<file path="src/rtl/cmd_parser_pkg.sv">
// cmd_parser_pkg
// Shared definitions for the button packet parser: FSM state encoding,
// protocol byte constants and a key-character range helper.
// Optional feature macro: CMD_PARSER_CHECKSUM_EN (adds the CHK state).
package cmd_parser_pkg;

  typedef enum logic [2:0] {
    IDLE,
    BANG,
    CMD,
    KEY
`ifdef CMD_PARSER_CHECKSUM_EN
    , CHK
`endif
  } state_t;

  localparam logic [7:0] CH_BANG = 8'h21;  // '!'
  localparam logic [7:0] CH_B_UP = 8'h42;  // 'B'
  localparam logic [7:0] CH_B_LO = 8'h62;  // 'b'
  localparam logic [7:0] CH_ZERO = 8'h30;  // '0'
  localparam logic [7:0] CH_ONE  = 8'h31;  // '1'

  // True for '1' .. '0'+num_keys
  function automatic logic is_key_char(input logic [7:0] b, input int num_keys);
    logic [8:0] hi;
    hi = 9'(CH_ZERO) + 9'(num_keys);
    return (b > CH_ZERO) && ({1'b0, b} <= hi);
  endfunction

endpackage

</file>
<file path="src/rtl/button_packet_parser_byte_timeout.sv">
// byte_timeout
// Inter-byte watchdog. A down-counter is reloaded on every consumed byte and
// counts down while enabled; expired is raised combinationally on the cycle
// whose closing edge is the TIMEOUT_CYCLES-th idle edge after the last byte.
// Ports:
//   clk     - clock
//   rst     - asynchronous active-high reset
//   clear   - reload the counter (a byte was consumed)
//   enable  - count (parser is mid-packet)
//   expired - terminal count reached while enabled
module byte_timeout #(
  parameter int unsigned TIMEOUT_CYCLES = 1_000_000
) (
  input  logic clk,
  input  logic rst,
  input  logic clear,
  input  logic enable,
  output logic expired
);

  localparam int unsigned CNT_W = (TIMEOUT_CYCLES > 1) ? $clog2(TIMEOUT_CYCLES) : 1;
  localparam logic [CNT_W-1:0] LOAD = CNT_W'(TIMEOUT_CYCLES - 1);

  logic [CNT_W-1:0] r_cnt;

  always_ff @(posedge clk or posedge rst) begin
    if (rst) begin
      r_cnt <= '0;
    end else if (clear) begin
      r_cnt <= LOAD;
    end else if (enable && (r_cnt != '0)) begin
      r_cnt <= r_cnt - 1'b1;
    end
  end

  assign expired = enable && (r_cnt == '0);

endmodule

</file>
<file path="src/rtl/button_packet_parser.sv">
// button_packet_parser
// Parses key packets from a UART byte stream: '!', 'B'/'b', key char,
// press char ('0'/'1') and, when CMD_PARSER_CHECKSUM_EN is defined, a
// checksum byte equal to ~(sum of the four preceding bytes).
// Ports:
//   clk        - clock
//   rst        - asynchronous active-high reset
//   drive_line - byte strobe, one cycle per byte
//   data_in    - received byte
//   key_val    - 1-based key of last accepted packet
//   press      - press(1)/release(0) of last accepted packet
//   ready      - one-cycle pulse on acceptance
//   key_state  - held-key bitmap, bit k-1 for key k
//   err        - one-cycle pulse on malformed packet, bad checksum or timeout
// Optional feature macro: CMD_PARSER_CHECKSUM_EN
module button_packet_parser
  import cmd_parser_pkg::*;
#(
  parameter int NUM_KEYS       = 8,
  parameter int TIMEOUT_CYCLES = 1_000_000,
  localparam int KEY_W         = $clog2(NUM_KEYS + 1)
) (
  input  logic                clk,
  input  logic                rst,
  input  logic                drive_line,
  input  logic [7:0]          data_in,
  output logic [KEY_W-1:0]    key_val,
  output logic                press,
  output logic                ready,
  output logic [NUM_KEYS-1:0] key_state,
  output logic                err
);

  state_t r_state;
  state_t w_next_state;

  logic [KEY_W-1:0]    r_key;
  logic [KEY_W-1:0]    r_key_val;
  logic                r_press;
  logic                r_ready;
  logic                r_err;
  logic [NUM_KEYS-1:0] r_key_state;

  logic w_accept;
  logic w_err;
  logic w_latch_key;
  logic w_acc_press;
  logic w_expired;
  logic w_busy;

  assign w_busy = (r_state != IDLE);

  byte_timeout #(
    .TIMEOUT_CYCLES(TIMEOUT_CYCLES)
  ) u_byte_timeout (
    .clk    (clk),
    .rst    (rst),
    .clear  (drive_line),
    .enable (w_busy),
    .expired(w_expired)
  );

`ifdef CMD_PARSER_CHECKSUM_EN
  logic       r_press_lat;
  logic [7:0] r_acc;
  logic       w_latch_press;

  assign w_acc_press = r_press_lat;
`else
  // Without checksum the press char is the final byte itself.
  assign w_acc_press = data_in[0];
`endif

  always_comb begin
    w_next_state = r_state;
    w_accept     = 1'b0;
    w_err        = 1'b0;
    w_latch_key  = 1'b0;
`ifdef CMD_PARSER_CHECKSUM_EN
    w_latch_press = 1'b0;
`endif
    if (drive_line) begin
      case (r_state)
        IDLE: begin
          if (data_in == CH_BANG) w_next_state = BANG;
        end
        BANG: begin
          if ((data_in == CH_B_UP) || (data_in == CH_B_LO)) begin
            w_next_state = CMD;
          end else if (data_in != CH_BANG) begin
            w_err        = 1'b1;
            w_next_state = IDLE;
          end
        end
        CMD: begin
          if (is_key_char(data_in, NUM_KEYS)) begin
            w_latch_key  = 1'b1;
            w_next_state = KEY;
          end else if (data_in == CH_BANG) begin
            w_err        = 1'b1;
            w_next_state = BANG;
          end else begin
            w_err        = 1'b1;
            w_next_state = IDLE;
          end
        end
        KEY: begin
          if ((data_in == CH_ZERO) || (data_in == CH_ONE)) begin
`ifdef CMD_PARSER_CHECKSUM_EN
            w_latch_press = 1'b1;
            w_next_state  = CHK;
`else
            w_accept      = 1'b1;
            w_next_state  = IDLE;
`endif
          end else begin
            w_err        = 1'b1;
            w_next_state = IDLE;
          end
        end
`ifdef CMD_PARSER_CHECKSUM_EN
        CHK: begin
          if (data_in == ~r_acc) w_accept = 1'b1;
          else                   w_err    = 1'b1;
          w_next_state = IDLE;
        end
`endif
        default: w_next_state = IDLE;
      endcase
    end else if (w_expired) begin
      // A byte on the expiry cycle takes priority over the timeout.
      w_err        = 1'b1;
      w_next_state = IDLE;
    end
  end

  always_ff @(posedge clk or posedge rst) begin
    if (rst) r_state <= IDLE;
    else     r_state <= w_next_state;
  end

  always_ff @(posedge clk or posedge rst) begin
    if (rst) begin
      r_key       <= '0;
      r_key_val   <= '0;
      r_press     <= 1'b0;
      r_ready     <= 1'b0;
      r_err       <= 1'b0;
      r_key_state <= '0;
    end else begin
      r_ready <= w_accept;
      r_err   <= w_err;
      if (w_latch_key) r_key <= KEY_W'(data_in - CH_ZERO);
      if (w_accept) begin
        r_key_val <= r_key;
        r_press   <= w_acc_press;
        for (int k = 0; k < NUM_KEYS; k++) begin
          if (r_key == KEY_W'(k + 1)) r_key_state[k] <= w_acc_press;
        end
      end
    end
  end

`ifdef CMD_PARSER_CHECKSUM_EN
  // Every '!' that lands in BANG restarts the sum; other bytes accumulate.
  always_ff @(posedge clk or posedge rst) begin
    if (rst) begin
      r_acc       <= '0;
      r_press_lat <= 1'b0;
    end else if (drive_line) begin
      r_acc <= (w_next_state == BANG) ? CH_BANG : r_acc + data_in;
      if (w_latch_press) r_press_lat <= data_in[0];
    end
  end
`endif

  assign key_val   = r_key_val;
  assign press     = r_press;
  assign ready     = r_ready;
  assign err       = r_err;
  assign key_state = r_key_state;

endmodule

</file>
<file path="config.mk">
export PLATFORM = ihp-sg13g2
export DESIGN_NAME = button_packet_parser
export DESIGN_NICKNAME = d
export VERILOG_FILES = /design/src/rtl/cmd_parser_pkg.sv /design/src/rtl/button_packet_parser_byte_timeout.sv /design/src/rtl/button_packet_parser.sv
export SDC_FILE = /design/constraint.sdc
export NUM_CORES = 1
export LEC_CHECK = 0
export BUFFER_PORTS_ARGS = -buffer_cell sg13g2_buf_4
export CORE_MARGIN = 20
export CORE_UTILIZATION = 52
export CTS_CLUSTER_SIZE = 8
export DETAILED_ROUTE_END_ITERATION = 7
export PLACE_DENSITY = 0.84
export SYNTH_ARGS = -nofsm -noshare
export SYNTH_HDL_FRONTEND = slang
export SYNTH_SLANG_ARGS = --single-unit
</file>
<file path="constraint.sdc">
create_clock -name clk -period 1.25 [get_ports clk]
set_input_delay 0.375 -clock clk [delete_from_list [all_inputs] [get_ports clk]]
set_output_delay 0.375 -clock clk [all_outputs]
set_load 0.01 [all_outputs]
</file>
<file path="ihp-sg13g2_excerpts/config.mk">
# Some lines of ihp-sg13g2/config.mk
# A value set with ?= is a default, which the design's own settings replace.
export DONT_USE_CELLS += \
sg13g2_lgcp_1 \
sg13g2_sighold \
sg13g2_slgcp_1 \
sg13g2_dfrbp_2
export CORE_MARGIN ?= 17.5
export PLACE_DENSITY ?= 0.65
export MIN_ROUTING_LAYER    ?= Metal2
export MAX_ROUTING_LAYER    ?= Metal5
</file>
<file path="ihp-sg13g2_excerpts/tech.lef">
# Some lines of ihp-sg13g2/lef/sg13g2_tech.lef
LAYER Metal2
  TYPE ROUTING ;
  DIRECTION VERTICAL ;
  PITCH 0.48 ;
  WIDTH 0.20 ;
END Metal2
LAYER Metal3
  TYPE ROUTING ;
  DIRECTION HORIZONTAL ;
  PITCH 0.42 ;
  WIDTH 0.20 ;
END Metal3
LAYER Metal4
  TYPE ROUTING ;
  DIRECTION VERTICAL ;
  PITCH 0.48 ;
  WIDTH 0.20 ;
END Metal4
LAYER Metal5
  TYPE ROUTING ;
  DIRECTION HORIZONTAL ;
  PITCH 0.42 ;
  WIDTH 0.20 ;
END Metal5
# Some lines of ihp-sg13g2/lef/sg13g2_stdcell.lef
SITE CoreSite
  CLASS CORE ;
  SIZE 0.48 BY 3.78 ;
END CoreSite
</file>
<file path="ihp-sg13g2_excerpts/setRC.tcl">
# Some lines of ihp-sg13g2/setRC.tcl
# Resistance in kohm and capacitance in pF, per um of wire. Final timing uses extracted values instead.
set_layer_rc -layer Metal2 -resistance 2.53519E-03 -capacitance 1.69121E-04
set_layer_rc -layer Metal3 -resistance 1.54329E-03 -capacitance 1.82832E-04
set_layer_rc -layer Metal4 -resistance 6.31424E-04 -capacitance 1.66454E-04
set_layer_rc -layer Metal5 -resistance 6.84051E-04 -capacitance 8.57431E-05
set_wire_rc -signal -resistance 2.07259E-03 -capacitance 1.73072E-04
set_wire_rc -clock -resistance 2.48603E-03 -capacitance 1.44812E-04
</file>
<file path="ihp-sg13g2_excerpts/cells.lib">
/* An excerpt, not the whole library; the values are those that the flow read. Cells: for some kinds
   of gate, the type with the most total area after synthesis (run 1). Some cells of the worst setup
   path after layout (run 1) are included. Some of that path's arcs have their delay table, in full.
   Further tables are examples, with their first few index points only. Everything else is left out.
   */
/* ihp-sg13g2/lib/sg13g2_stdcell_typ_1p20V_25C.lib */
library (sg13g2_stdcell_typ_1p20V_25C) {
  delay_model : table_lookup;
  capacitive_load_unit (1,pf);
  leakage_power_unit : "1pW";
  time_unit : "1ns";
  voltage_unit : "1V";
  input_threshold_pct_fall : 50;
  input_threshold_pct_rise : 50;
  nom_temperature : 25;
  nom_voltage : 1.2;
  output_threshold_pct_fall : 50;
  output_threshold_pct_rise : 50;
  slew_lower_threshold_pct_fall : 20;
  slew_lower_threshold_pct_rise : 20;
  slew_upper_threshold_pct_fall : 80;
  slew_upper_threshold_pct_rise : 80;
  operating_conditions (sg13g2_stdcell_typ_1p20V_25C) {
    process : 1;
    temperature : 25;
    voltage : 1.2;
  }
  lu_table_template (TIMING_DELAY_7x7ds1) {
    variable_1 : input_net_transition;
    variable_2 : total_output_net_capacitance;
  }
  power_lut_template (passive_POWER_7x1ds1) {
    variable_1 : input_transition_time;
  }
  cell (sg13g2_buf_2) {
    area : 9.072;
    pin (X) {
      direction : "output";
      function : "A";
      timing () {
        related_pin : "A";
        timing_sense : positive_unate;
        timing_type : combinational;
        cell_fall (TIMING_DELAY_7x7ds1) {
          index_1 ("0.0186, 0.0966, 0.174, 0.3294, 0.6408, 1.263, 2.5074");
          index_2 ("0.001, 0.0468, 0.078, 0.1296, 0.216, 0.36, 0.6");
          values ( \
            "0.0610477, 0.122568, 0.157706, 0.215185, 0.311077, 0.470558, 0.736255", \
            "0.0973287, 0.160149, 0.195372, 0.252816, 0.348678, 0.508213, 0.773823", \
            "0.121182, 0.185907, 0.221283, 0.278717, 0.374545, 0.533945, 0.799671", \
            "0.154834, 0.224317, 0.259635, 0.317004, 0.4127, 0.572011, 0.837483", \
            "0.200369, 0.278554, 0.314848, 0.371552, 0.466412, 0.625818, 0.890958", \
            "0.25536, 0.348347, 0.386094, 0.442896, 0.537948, 0.696205, 0.961124", \
            "0.323575, 0.436744, 0.478766, 0.539276, 0.635419, 0.794093, 1.05872" \
          );
        }
      }
    }
    pin (A) {
      direction : "input";
      capacitance : 0.00261926;
    }
  }
  cell (sg13g2_dfrbpq_1) {
    area : 48.9888;
    cell_leakage_power : 510.516;
    pin (Q) {
      direction : "output";
      function : "IQ";
    }
    pin (CLK) {
      direction : "input";
      capacitance : 0.00276968;
      internal_power () {
        rise_power (passive_POWER_7x1ds1) {
          index_1 ("0.0186, 0.0966, 0.174");
          values ( \
            "0.0110468, 0.0106605, 0.0106869" \
          );
        }
      }
    }
    pin (D) {
      direction : "input";
      capacitance : 0.00141962;
    }
    pin (RESET_B) {
      direction : "input";
      capacitance : 0.00508666;
    }
    ff (IQ,IQN) {
      clear : "RESET_B'";
      clocked_on : "CLK";
      next_state : "D";
    }
  }
  cell (sg13g2_mux2_1) {
    area : 18.144;
    cell_leakage_power : 246.339;
    pin (X) {
      direction : "output";
      function : "(!S*A0)+(S*A1)";
    }
    pin (A0) {
      direction : "input";
      capacitance : 0.00278055;
    }
    pin (A1) {
      direction : "input";
      capacitance : 0.00288461;
    }
    pin (S) {
      direction : "input";
      capacitance : 0.00505031;
    }
  }
  cell (sg13g2_nand4_1) {
    area : 10.8864;
    cell_leakage_power : 91.5718;
    pin (Y) {
      direction : "output";
      function : "!(A*B*C*D)";
    }
    pin (A) {
      direction : "input";
      capacitance : 0.00287103;
    }
    pin (B) {
      direction : "input";
      capacitance : 0.00301034;
    }
    pin (C) {
      direction : "input";
      capacitance : 0.00302907;
    }
    pin (D) {
      direction : "input";
      capacitance : 0.00299934;
    }
  }
  cell (sg13g2_nor3_2) {
    area : 16.3296;
    pin (Y) {
      direction : "output";
      function : "!(A+B+C)";
      timing () {
        related_pin : "B";
        timing_sense : negative_unate;
        timing_type : combinational;
        cell_rise (TIMING_DELAY_7x7ds1) {
          index_1 ("0.0186, 0.0966, 0.174, 0.3294, 0.6408, 1.263, 2.5074");
          index_2 ("0.001, 0.0468, 0.078, 0.1296, 0.216, 0.36, 0.6");
          values ( \
            "0.0646975, 0.269395, 0.406645, 0.633352, 1.01275, 1.64505, 2.69874", \
            "0.0892436, 0.298488, 0.43628, 0.663492, 1.04352, 1.67575, 2.72967", \
            "0.103805, 0.324675, 0.46273, 0.689967, 1.07028, 1.70316, 2.75697", \
            "0.121817, 0.374676, 0.516109, 0.744561, 1.12484, 1.75806, 2.81241", \
            "0.144463, 0.459076, 0.61494, 0.853322, 1.23753, 1.87139, 2.92623", \
            "0.178861, 0.584793, 0.771326, 1.04058, 1.44919, 2.09473, 3.1501", \
            "0.233236, 0.762208, 1.00207, 1.33103, 1.8054, 2.50736, 3.5984" \
          );
        }
      }
    }
    pin (A) {
      direction : "input";
      capacitance : 0.00575969;
    }
    pin (B) {
      direction : "input";
      capacitance : 0.0057518;
    }
    pin (C) {
      direction : "input";
      capacitance : 0.00557185;
    }
  }
  cell (sg13g2_o21ai_1) {
    area : 9.072;
    cell_leakage_power : 126.64;
    pin (Y) {
      direction : "output";
      function : "!((A1+A2)*B1)";
    }
    pin (A1) {
      direction : "input";
      capacitance : 0.00337155;
    }
    pin (A2) {
      direction : "input";
      capacitance : 0.0033406;
    }
    pin (B1) {
      direction : "input";
      capacitance : 0.00320963;
    }
  }
  cell (sg13g2_or4_1) {
    area : 14.5152;
    pin (X) {
      direction : "output";
      function : "(A+B+C+D)";
      timing () {
        related_pin : "A";
        timing_sense : positive_unate;
        timing_type : combinational;
        cell_fall (TIMING_DELAY_7x7ds1) {
          index_1 ("0.0186, 0.0966, 0.174, 0.3294, 0.6408, 1.263, 2.5074");
          index_2 ("0.001, 0.0234, 0.039, 0.0648, 0.108, 0.18, 0.3");
          values ( \
            "0.186325, 0.273292, 0.314355, 0.376627, 0.47518, 0.635858, 0.90263", \
            "0.21251, 0.299456, 0.341238, 0.403, 0.501472, 0.662333, 0.928837", \
            "0.231399, 0.318971, 0.360401, 0.422785, 0.520952, 0.681753, 0.948369", \
            "0.259576, 0.349301, 0.391453, 0.454151, 0.552887, 0.713769, 0.980452", \
            "0.297874, 0.392412, 0.436033, 0.500334, 0.599201, 0.760749, 1.0277", \
            "0.342544, 0.448359, 0.494647, 0.560988, 0.661532, 0.823234, 1.09098", \
            "0.390952, 0.517973, 0.570618, 0.642783, 0.748923, 0.912335, 1.18113" \
          );
        }
      }
    }
    pin (A) {
      direction : "input";
      capacitance : 0.00258785;
    }
    pin (B) {
      direction : "input";
      capacitance : 0.00249715;
    }
    pin (C) {
      direction : "input";
      capacitance : 0.00246439;
    }
    pin (D) {
      direction : "input";
      capacitance : 0.00238229;
    }
  }
}
</file>
# ---- Word-level counts from Yosys, hierarchy flattened
# Index checks and enable logic that the tools add are counted.
dict set report word_totals {
  output_inout_bits 15
  ff_bits 42
  wordCells 81
  input_bits 11
}
dict set report classes {
  n_reduce_logical 20
  add_sub_neg 2
  order_cmp 2
  n_mux 23
  n_eq_ne 19
}
# operator count
set op_table {}
lappend op_table {{20-bit 2-to-1 mux} 2}
lappend op_table {{8-bit by 6-bit == test with 1-bit output (second input constant)} 3}
lappend op_table {{20-bit logical NOT} 1}
lappend op_table {{20-bit nonzero test} 1}
lappend op_table {{20-bit by 1-bit subtractor with 20-bit output (second input constant)} 1}
lappend op_table {{4-bit by 3-bit == test with 1-bit output (second input constant)} 4}
lappend op_table {{8-bit by 7-bit == test with 1-bit output (second input constant)} 2}
lappend op_table {{2-bit AND reduction} 8}
lappend op_table {{3-bit 2-to-1 mux} 5}
lappend op_table {{1-bit 2-to-1 mux} 13}
lappend op_table {{3-bit case mux with 3 select lines} 1}
lappend op_table {{4-bit by 2-bit == test with 1-bit output (second input constant)} 2}
lappend op_table {{8-bit by 6-bit greater-than comparator with 1-bit output (second input constant)} 1}
lappend op_table {{8-bit by 6-bit less-or-equal comparator with 1-bit output (second input constant)} 1}
lappend op_table {{8-bit by 6-bit != test with 1-bit output (second input constant)} 1}
lappend op_table {{3-bit by 2-bit == test with 1-bit output (second input constant)} 2}
lappend op_table {{4-bit by 1-bit == test with 1-bit output (second input constant)} 1}
lappend op_table {{4-bit == test (second input constant)} 1}
lappend op_table {{4-bit != test (second input constant)} 1}
lappend op_table {{2-bit nonzero test} 2}
lappend op_table {{4-bit by 1-bit subtractor with 4-bit output (second input constant)} 1}
lappend op_table {{3-bit by 1-bit == test with 1-bit output (second input constant)} 1}
lappend op_table {{1-bit logical AND} 3}
lappend op_table {{3-bit logical NOT} 1}
lappend op_table {{other kinds (6)} 7}

# ---- Depth between registers and ports, before layout
# Gate-level depths: netlist (run 1).
dict set report depth {
  ltp_word 6
  ltp_mapped 6
  mapped_depth_nobuf 5
}

# ---- Modules after synthesis
# A second synthesis (run 1) with hierarchy kept.
dict set report hier_totals {
  cells_unflattened 235
  area_unflattened_um2 4129.5
}
# mod area_each_um2 cells_per_inst n_inst
set by_module_without_submodules {}
lappend by_module_without_submodules {byte_timeout 2175.5 131 1}
lappend by_module_without_submodules {button_packet_parser 1954.1 104 1}

# ---- Worst setup path before layout (run 1)
# OpenSTA, ideal clock, no wires.
dict set report synth_path {
  path_kind {input -> register}
  startpoint {in data_in[1]}
  endpoint {reg r_key_state[5] (netlist: key_state[5])}
  arrival_ns 1.189
  slack_ns -0.057
  cell_stages 6
  required_time_ns 1.132
  path_cell_list {nor3_1 > nand4_1 > nor2_2 > buf_8 > nand4_1 > mux2_1}
}
dict set report synth_via {
  elab_chain_cells 6
}
# element line_no
set synth_lines {}
lappend synth_lines {{start: declaration} button_packet_parser.sv:26} ;# input logic [7:0] data_in,
lappend synth_lines {{8-bit by 6-bit == test with 1-bit output} button_packet_parser.sv:108} ;# if ((data_in == CH_ZERO) || (data_in == CH_ONE)) begin
lappend synth_lines {{1-bit logical OR *} button_packet_parser.sv:108}
lappend synth_lines {{1-bit 2-to-1 mux *} button_packet_parser.sv:108}
lappend synth_lines {{1-bit 2-to-1 mux *} button_packet_parser.sv:83} ;# case (r_state)
lappend synth_lines {{1-bit 2-to-1 mux *} button_packet_parser.sv:82} ;# if (drive_line) begin
lappend synth_lines {{named net w_accept} button_packet_parser.sv:44} ;# logic w_accept;
lappend synth_lines {{2-bit AND reduction (no line) *} --}
lappend synth_lines {{end signal: indexed assignment} button_packet_parser.sv:158} ;# if (r_key == KEY_W'(k + 1)) r_key_state[k] <= w_acc_press;
lappend synth_lines {{end: declaration} button_packet_parser.sv:42} ;# logic [NUM_KEYS-1:0] r_key_state;
# The timed path passes the listed nets; every way through them passes the cells marked *.
# A chain may end at the register's enable or synchronous reset.

# ---- Worst setup path after layout (run 1)
dict set report layout_path {
  startpoint {reg u_byte_timeout.r_cnt[2]}
  endpoint {reg u_byte_timeout.r_cnt[18]}
}
dict set report layout_via {
  elab_chain_cells 3
}
# element line_no
set layout_lines {}
lappend layout_lines {{start: declaration} button_packet_parser_byte_timeout.sv:24} ;# logic [CNT_W-1:0] r_cnt;
lappend layout_lines {{start signal: assignment} button_packet_parser_byte_timeout.sv:32} ;# r_cnt <= r_cnt - 1'b1;
lappend layout_lines {{20-bit by 1-bit subtractor with 20-bit output or 20-bit nonzero test (tied branches)} {button_packet_parser_byte_timeout.sv:32, button_packet_parser_byte_timeout.sv:31}}
lappend layout_lines {{20-bit 2-to-1 mux or 1-bit logical AND (tied branches)} button_packet_parser_byte_timeout.sv:31} ;# end else if (enable && (r_cnt != '0)) begin
lappend layout_lines {{20-bit 2-to-1 mux or 2-bit nonzero test (tied branches)} --}
# Parallel ways exist; a longest one is shown, timed or not. The select of a mux whose other input is x is not followed.

# ---- Cells and area after synthesis (run 1), for the excerpt's cell types
# cell count total_area_um2
set synth_cells_by_type {}
lappend synth_cells_by_type {dfrbpq_1 41 2008.5}
lappend synth_cells_by_type {mux2_1 20 362.9}
lappend synth_cells_by_type {nand4_1 14 152.4}
lappend synth_cells_by_type {o21ai_1 14 127.0}
lappend synth_cells_by_type {or4_1 7 101.6}
lappend synth_cells_by_type {nor3_2 2 32.7}
lappend synth_cells_by_type {buf_2 1 9.1}
lappend synth_cells_by_type {{types not in the excerpt (22)} 102 963.4}
lappend synth_cells_by_type {total 201 3757.6}

# ---- Cell delays on the worst setup path of the routed design (run 1)
# Loads are pin plus wire capacitance. Wire resistance can move a delay away from a plain table lookup.
dict set report layout_launch {
  path_kind {register -> register}
  launch_clock_arrival_ns 0.2227
}
# cell arc edge_in_out wire_delay_in_ns in_slew_ns fanout load_pF cell_delay_ns
set layout_path_arcs {}
lappend layout_path_arcs {dfrbpq_2 {CLK -> Q} {rise -> fall} 0.0000 0.0423 4 0.0166 0.1994}
lappend layout_path_arcs {or4_1 {A -> X} {fall -> fall} 0.0002 0.0383 2 0.0075 0.2181}
lappend layout_path_arcs {or4_1 {C -> X} {fall -> fall} 0.0001 0.0544 2 0.0103 0.2142}
lappend layout_path_arcs {buf_2 {A -> X} {fall -> fall} 0.0001 0.0639 4 0.0246 0.1140}
lappend layout_path_arcs {nor3_2 {B -> Y} {fall -> rise} 0.0002 0.0502 2 0.0101 0.1158}
lappend layout_path_arcs {mux2_1 {S -> X} {rise -> fall} 0.0000 0.1029 1 0.0033 0.1806}
lappend layout_path_arcs {nand2b_1 {A_N -> Y} {fall -> fall} 0.0000 0.0361 1 0.0059 0.0910}
dict set report layout_path_end {
  arrival_ns 1.3565
  required_time_ns 1.3543
  slack_ns -0.0023
}

==> impl_metrics.toml, run 1 <==
[run_status]
status = "finished, violations left"
violations = "negative setup slack"

[sta]
worst_slew_pin_slew_ns = 0.217
finalHoldViolCount = 0
fmax_mhz = 799
drv_fanout = 0
finalSetupViolations = 1
slew_violations = 0
fin_crit_sh = 1.00
fin_crit_ns = 1.25
hold_ws_ns = 0.323
rsz0062_at_grt = "true"
fin_skew_ns = 0.00632
fin_ws_ns = -0.00227
relSlewSlack = 0.913

[power]
power_frac_comb = 0.033
p_per_area_nw_per_um2 = 506
irDropWorstVdd_uv = 3430
cell_internal_pwr_w = 0.00203
p_clk_frac = 0.250
power.leakage_nw = 152
p_sw_w = 0.000364
switching_share = 0.152
seq_power_share = 0.717

[worst_setup_path]
crit_path_start = "u_byte_timeout.r_cnt[2]"
cp-start-kind = "flop"
reg2reg_slack_ns = -0.002
crit_type = "reg2reg"
worstSetupEndpointType = "flop"
cp_max_fo = 4
crit-reg2reg-launch = "u_byte_timeout.r_cnt[2]"
arrival_ns = 1.36
r2r_end = "u_byte_timeout.r_cnt[18]"
ff2ff_path_depth = 6
critPathRequiredTime_ns = 1.35

[yosys]
syn_inst = 201
synthTopCellsByArea = "dfrbpq_1, mux2_1, nand4_1"
synthesis.area_um2 = 3760
yosysMostFrequentCell = "dfrbpq_1"
postSynthNetCount = 212
synth_cell_types = 29
ys_warn_count = 1
avgSynthCellArea_um2 = 18.7
synthTopCellsByCount = "dfrbpq_1, mux2_1, nor2_1"
yosysTopAreaCell = "dfrbpq_1"
synth_top_flop_cell = "dfrbpq_1"
synth_top_area_frac = 0.535
ys_seq_area_frac = 0.535
ys_ff_latch = 41

[grt]
grt_pass1_wl_mm = 10.7
antenna_found_initial = 0
grt_max_degree = 9
top_usage_layer = "Metal2"
grt_use_metal4 = 0
grt_overflow = 0
grt_util_metal3 = 0.0946
grt_util_all_layers = 0.0615
grt_util_metal2 = 0.159
grt_pass1_vias = 1824

[clock_network]
cts_buffer_depth = 2
insertion_delay_ns = 0.23
h-tree-depth = 3
cts-root-buf = "buf_4"
path_clk_slew_ns = 0.04
cts_buffers = 9
cts_tree = "built"
cts_hold_buf = 0
cts_sinks = 41

[floorplanning]
die_w_um = 125
die_h_um = 125
io_pins = 26
rows = 21
core_um2 = 6710
dieArea_um2 = 15600
start_util = 0.560
nWellTaps = 0

[hold_path]
holdPathStages = 1
hp-class = "reg2reg"
worstHoldStart = "key_val[0]"
min_delay_worst_endpoint = "key_val[0]"

[cells_and_area]
fin_cells = 295
drive_above_1_share = 0.193
diodes = 0
synthToLayoutAreaGrowth_pct = 25.8
fin_nets = 301
utilization = 0.705
final_area_um2 = 4730

[route]
wl_per_cell_um = 22.8
drc_errors = 0
firstDrtPassIters = 4
routed_via_density = 6.18
vias = 1823
antenna_left = 0
drtIter0Drc = 113
drt-total-wl_mm = 6.74

[run]
max_cap_viol_count = 0

[placed_design]
gp_congestion = 0.490
placedCellCount = 273
dp_hpwl_mm = 5.14
placed_area_um2 = 4470
port_buffers = 25
## power by group through the flow
stage	sequential (W)	combinational, W	clock, W
after global routing	0.00171	0.0000861	0.000662
after CTS	0.00171	0.0000788	0.000609
after floorplan	0.00174	0.0000306	0
final	0.00172	0.0000791	0.000599
after global placement	0.00174	0.0000777	0
after detailed placement	0.00174	0.0000785	0
## worst max-delay path: stages (launching register included)
cell      delay, ns
dfrbpq_2       0.20
or4_1          0.22
or4_1          0.21
buf_2          0.11
nor3_2         0.12
mux2_1         0.18
nand2b_1       0.09
## metrics by stage
stage	power (W)	worst slack, ns	TNS, ns
2_1_floorplan	0.00177	0.00598	0
3_3_place_gp	0.00181	-0.126	-1.53
3_5_place_dp	0.00181	-0.248	-2.30
4_1_cts	0.00240	-0.0105	-0.0105
5_1_grt	0.00246	-0.0541	-0.397
6_report	0.00239	-0.00227	-0.00227
## cells in the final DEF (no fill, tap or decap)
cell type,synthesis,final
a21o_1,6,6
a21oi_1,6,5
a21oi_2,1,2
and2_1,2,2
and3_1,1,1
buf_1,4,53
buf_2,1,5
buf_4,1,36
dfrbpq_1,41,37
dfrbpq_2,0,4
inv_1,9,15
inv_2,0,1
mux2_1,20,20
nand2_1,8,8
nand2b_1,6,6
nand3_1,6,6
nand4_1,14,14
nor2_1,16,15
nor2_2,1,2
nor2b_1,5,5
nor3_1,9,7
nor3_2,2,4
nor4_1,8,6
nor4_2,1,3
o21ai_1,14,14
or2_1,3,3
or3_1,1,1
or4_1,7,7
xnor2_1,4,4
xor2_1,3,3
## flip-flops by register name (all words and copies together), names as in the netlist
register	count
ready	1
press	1
r_state	2
err	1
r_key	4
key_val	4
u_byte_timeout.r_cnt	20
key_state	8
## layout make-up
type / instances / area, um2
inverter: 9 / 50.8
timing repair buffer: 85 / 822
fill: 312 / 1980
clock buffer: 9 / 131
clock inverter: 7 / 38.1
multi-input combinational: 144 / 1670
sequential: 41 / 2020
## cells by family (layout without fill, tap and decap cells)
logic type      after synthesis  after routing  share of synthesized area
xor+xnor                      7              7                     0.0270
buf+inv                      16            110                     0.0333
simple gates                 90             90                      0.236
flops                        41             41                      0.535
compound gates               27             27                     0.0724
mux                          20             20                     0.0966
## how the worst max path moves through the flow
stage,to,cells after the start
floorplan,key_state[5],6
global route,u_byte_timeout.r_cnt[18],6
CTS,u_byte_timeout.r_cnt[10],6
global placement,key_state[5],7
detailed placement,key_state[5],7
finish,u_byte_timeout.r_cnt[18],6
## metal layers
layer	up-vias	part of all wire	routed length, um
Metal3	34	0.44	2950
Metal4	0	0.024	162
Metal5	-	0	0
Metal2	848	0.54	3630
Metal1	941	-	-
## what timing repair did
action | in CTS | in global routing
gates cloned | 0 | 0
setup buffers | 1 | 5
endpoints found under the setup margin | 8 | 18
pin swaps | 2 | 6
gates resized for setup | 4 | 6
Power figures use the tool's default switching activity.
==> run 2: changes to the inputs <==
--- a/config.mk
+++ b/config.mk
@@ -6,10 +6,10 @@
 export NUM_CORES = 1
 export LEC_CHECK = 0
 export BUFFER_PORTS_ARGS = -buffer_cell sg13g2_buf_4
-export CORE_MARGIN = 20
 export CORE_UTILIZATION = 52
 export CTS_CLUSTER_SIZE = 8
 export DETAILED_ROUTE_END_ITERATION = 7
+export MAX_ROUTING_LAYER = Metal4
 export PLACE_DENSITY = 0.84
 export SYNTH_ARGS = -nofsm -noshare
 export SYNTH_HDL_FRONTEND = slang
==> run 2 against run 1 <==
Compared with the run above: the run still ends with negative setup slack unresolved; total power up 0.59%; register-to-register slack got worse by 0.06 ns; worst setup slack worse by 0.055 ns; hold slack barely moved; non-clock buffer count increased by 2; combinational power rose by 2%; wire length grew 6.1%; final cell count increased by 0.68%; die area is 7.8% lower; sequential share of layout area fell by 0.91 points; design area up 2.2%; maximum frequency is 4.2% lower; largest power group unchanged.
==> impl_metrics.toml, run 2 (same netlist as run 1, synthesis figures left out) <==
[sta]
fin_ws_ns = -0.0573
finalHoldViolCount = 0
fin_crit_ns = 1.31
fmax_mhz = 765
slew_violations = 0
relSlewSlack = 0.901
drv_fanout = 0
rsz0062_at_grt = "true"
fin_crit_sh = 1.05
worst_slew_pin_slew_ns = 0.248
fin_skew_ns = 0.00676
finalSetupViolations = 6
tns_ns = -0.154

[route]
wl_per_cell_um = 24.1
drt-total-wl_mm = 7.15
drtIter0Drc = 163
antenna_left = 0
vias = 1861
routed_via_density = 6.27
drc_errors = 0
firstDrtPassIters = 4

[floorplanning]
io_pins = 26
rows = 22
nWellTaps = 0
start_util = 0.535
die_w_um = 120
die_h_um = 120
dieArea_um2 = 14400
core_um2 = 7030

[grt]
grt_max_degree = 9
grt_util_all_layers = 0.0951
antenna_found_initial = 0
grt_overflow = 0
grt_pass1_vias = 1824
grt_pass1_wl_mm = 11.0

[power]
p_per_area_nw_per_um2 = 499
irDropWorstVdd_uv = 2440
power.leakage_nw = 172

[clock_network]
cts_tree = "built"
cts_buffers = 9
cts_sinks = 41
cts_buffer_depth = 2
h-tree-depth = 3
path_clk_slew_ns = 0.05
cts-root-buf = "buf_4"
insertion_delay_ns = 0.23

[worst_setup_path]
r2r_end = "u_byte_timeout.r_cnt[18]"
path_cells = "or4_1 > or4_1 > buf_4 > buf_8 > nor3_2 > mux2_1 > nand2b_1"
path_buf_inv = 2
cp_top_family = "simple AND/OR/NAND/NOR gates"
timing.critical_path.mode_cell = "or4_1"
arrival_ns = 1.42
critPathSlowestCell = "dfrbpq_2"
critPathRequiredTime_ns = 1.36
crit_type = "reg2reg"
critical-path-max-stage-delay_ns = 0.21
worstSetupEndpointType = "flop"
crit-reg2reg-launch = "u_byte_timeout.r_cnt[0]"
ff2ff_path_depth = 7
cp_max_fo = 5
reg2reg_slack_ns = -0.06
cp-start-kind = "flop"

[hold_path]
holdPathStages = 1
min_delay_worst_endpoint = "key_state[3]"
worstHoldStart = "key_state[3]"
hp-class = "reg2reg"

[run]
max_cap_viol_count = 0

[cells_and_area]
mostFrequentLayoutCell = "buf_1"
regMostFlops = "u_byte_timeout.r_cnt"
synthToLayoutAreaGrowth_pct = 28.5
diodes = 0
fin_nets = 303
final_cell_mix = "buf_1, buf_4, dfrbpq_1"
fin_cells = 297
drive_above_1_share = 0.222
largest_reg_flops = 20
utilization = 0.688

[placed_design]
gp_congestion = 0.584
placedCellCount = 273
dp_hpwl_mm = 5.07
port_buffers = 25

[run_status]
status = "finished, violations left"
violations = "negative setup slack"
run 2: cell count changes in the layout (fill, tap and decap cells not counted), sizes merged:
cell,before,now
buf,94,96
run 2: layer usage:
metal | up-vias | wire [um] | part of all wire | track usage
Metal1 | 945 | - | - | -
Metal2 | 857 | 3840 | 0.54 | 0.176
Metal3 | 59 | 2980 | 0.42 | 0.103
Metal4 | 0 | 333 | 0.047 | 0.00333
Metal5 | - | 0 | 0 | -
run 2: cell type report:
| cell class | instances | area, um2 |
|---|---|---|
| clock inverter | 7 | 38.1 |
| fill | 309 | 2200 |
| inverter | 9 | 50.8 |
| timing repair buffer | 87 | 878 |
| sequential | 41 | 2020 |
| multi-input combinational | 144 | 1720 |
| clock buffer | 9 | 131 |
run 2: per-stage QoR:
step | hold WS [ns] | setup WS, ns | total power, W | cell area, um2
floorplan | 0.298 | 0.00598 | 0.00177 | 3770
global placement | 0.313 | -0.0465 | 0.00181 | 4490
detailed placement | 0.313 | -0.0923 | 0.00182 | 4490
CTS | 0.327 | -0.0261 | 0.00241 | 4720
global route | 0.336 | -0.108 | 0.00246 | 4830
finish | 0.322 | -0.0573 | 0.00241 | 4830
run 2: worst reg2reg max path, delay by kind of cell, from the launching register on:
family                 cells  stage delay [ns]
buffers and inverters      2             0.17
DFF                        1             0.21
muxes                      1             0.20
and+or+nand+nor            4             0.62
run 2: timing repair:
action                     4_1_cts  5_1_grt
pin swaps                        2       14
gates resized for setup          7        8
setup buffers                    2        6
setup endpoints to repair        6       15
hold endpoints to repair         0        0
hold buffers                     0        0
run 2: worst max-delay path by stage:
| stage | slack (ns) | startpoint | endpoint | cells past startpoint |
|---|---|---|---|---|
| after CTS | -0.03 | u_byte_timeout.r_cnt[2] | u_byte_timeout.r_cnt[18] | 6 |
| after detailed placement | -0.09 | data_in[1] | key_state[7] | 7 |
| after global routing | -0.11 | u_byte_timeout.r_cnt[3] | u_byte_timeout.r_cnt[18] | 7 |
| after global placement | -0.05 | drive_line | key_state[4] | 7 |
| after floorplan | 0.006 | data_in[1] | key_state[5] | 6 |
| final | -0.06 | u_byte_timeout.r_cnt[0] | u_byte_timeout.r_cnt[18] | 7 |
run 2: where the power goes:
| group | internal, W | total (W) | switching, W |
|---|---|---|---|
| Clock | 0.000282 | 0.000612 | 0.000330 |
| Combinational | 0.0000336 | 0.0000809 | 0.0000472 |
| Sequential | 0.00171 | 0.00171 | 0.000000625 |
| Total | 0.00203 | 0.00241 | 0.000378 |
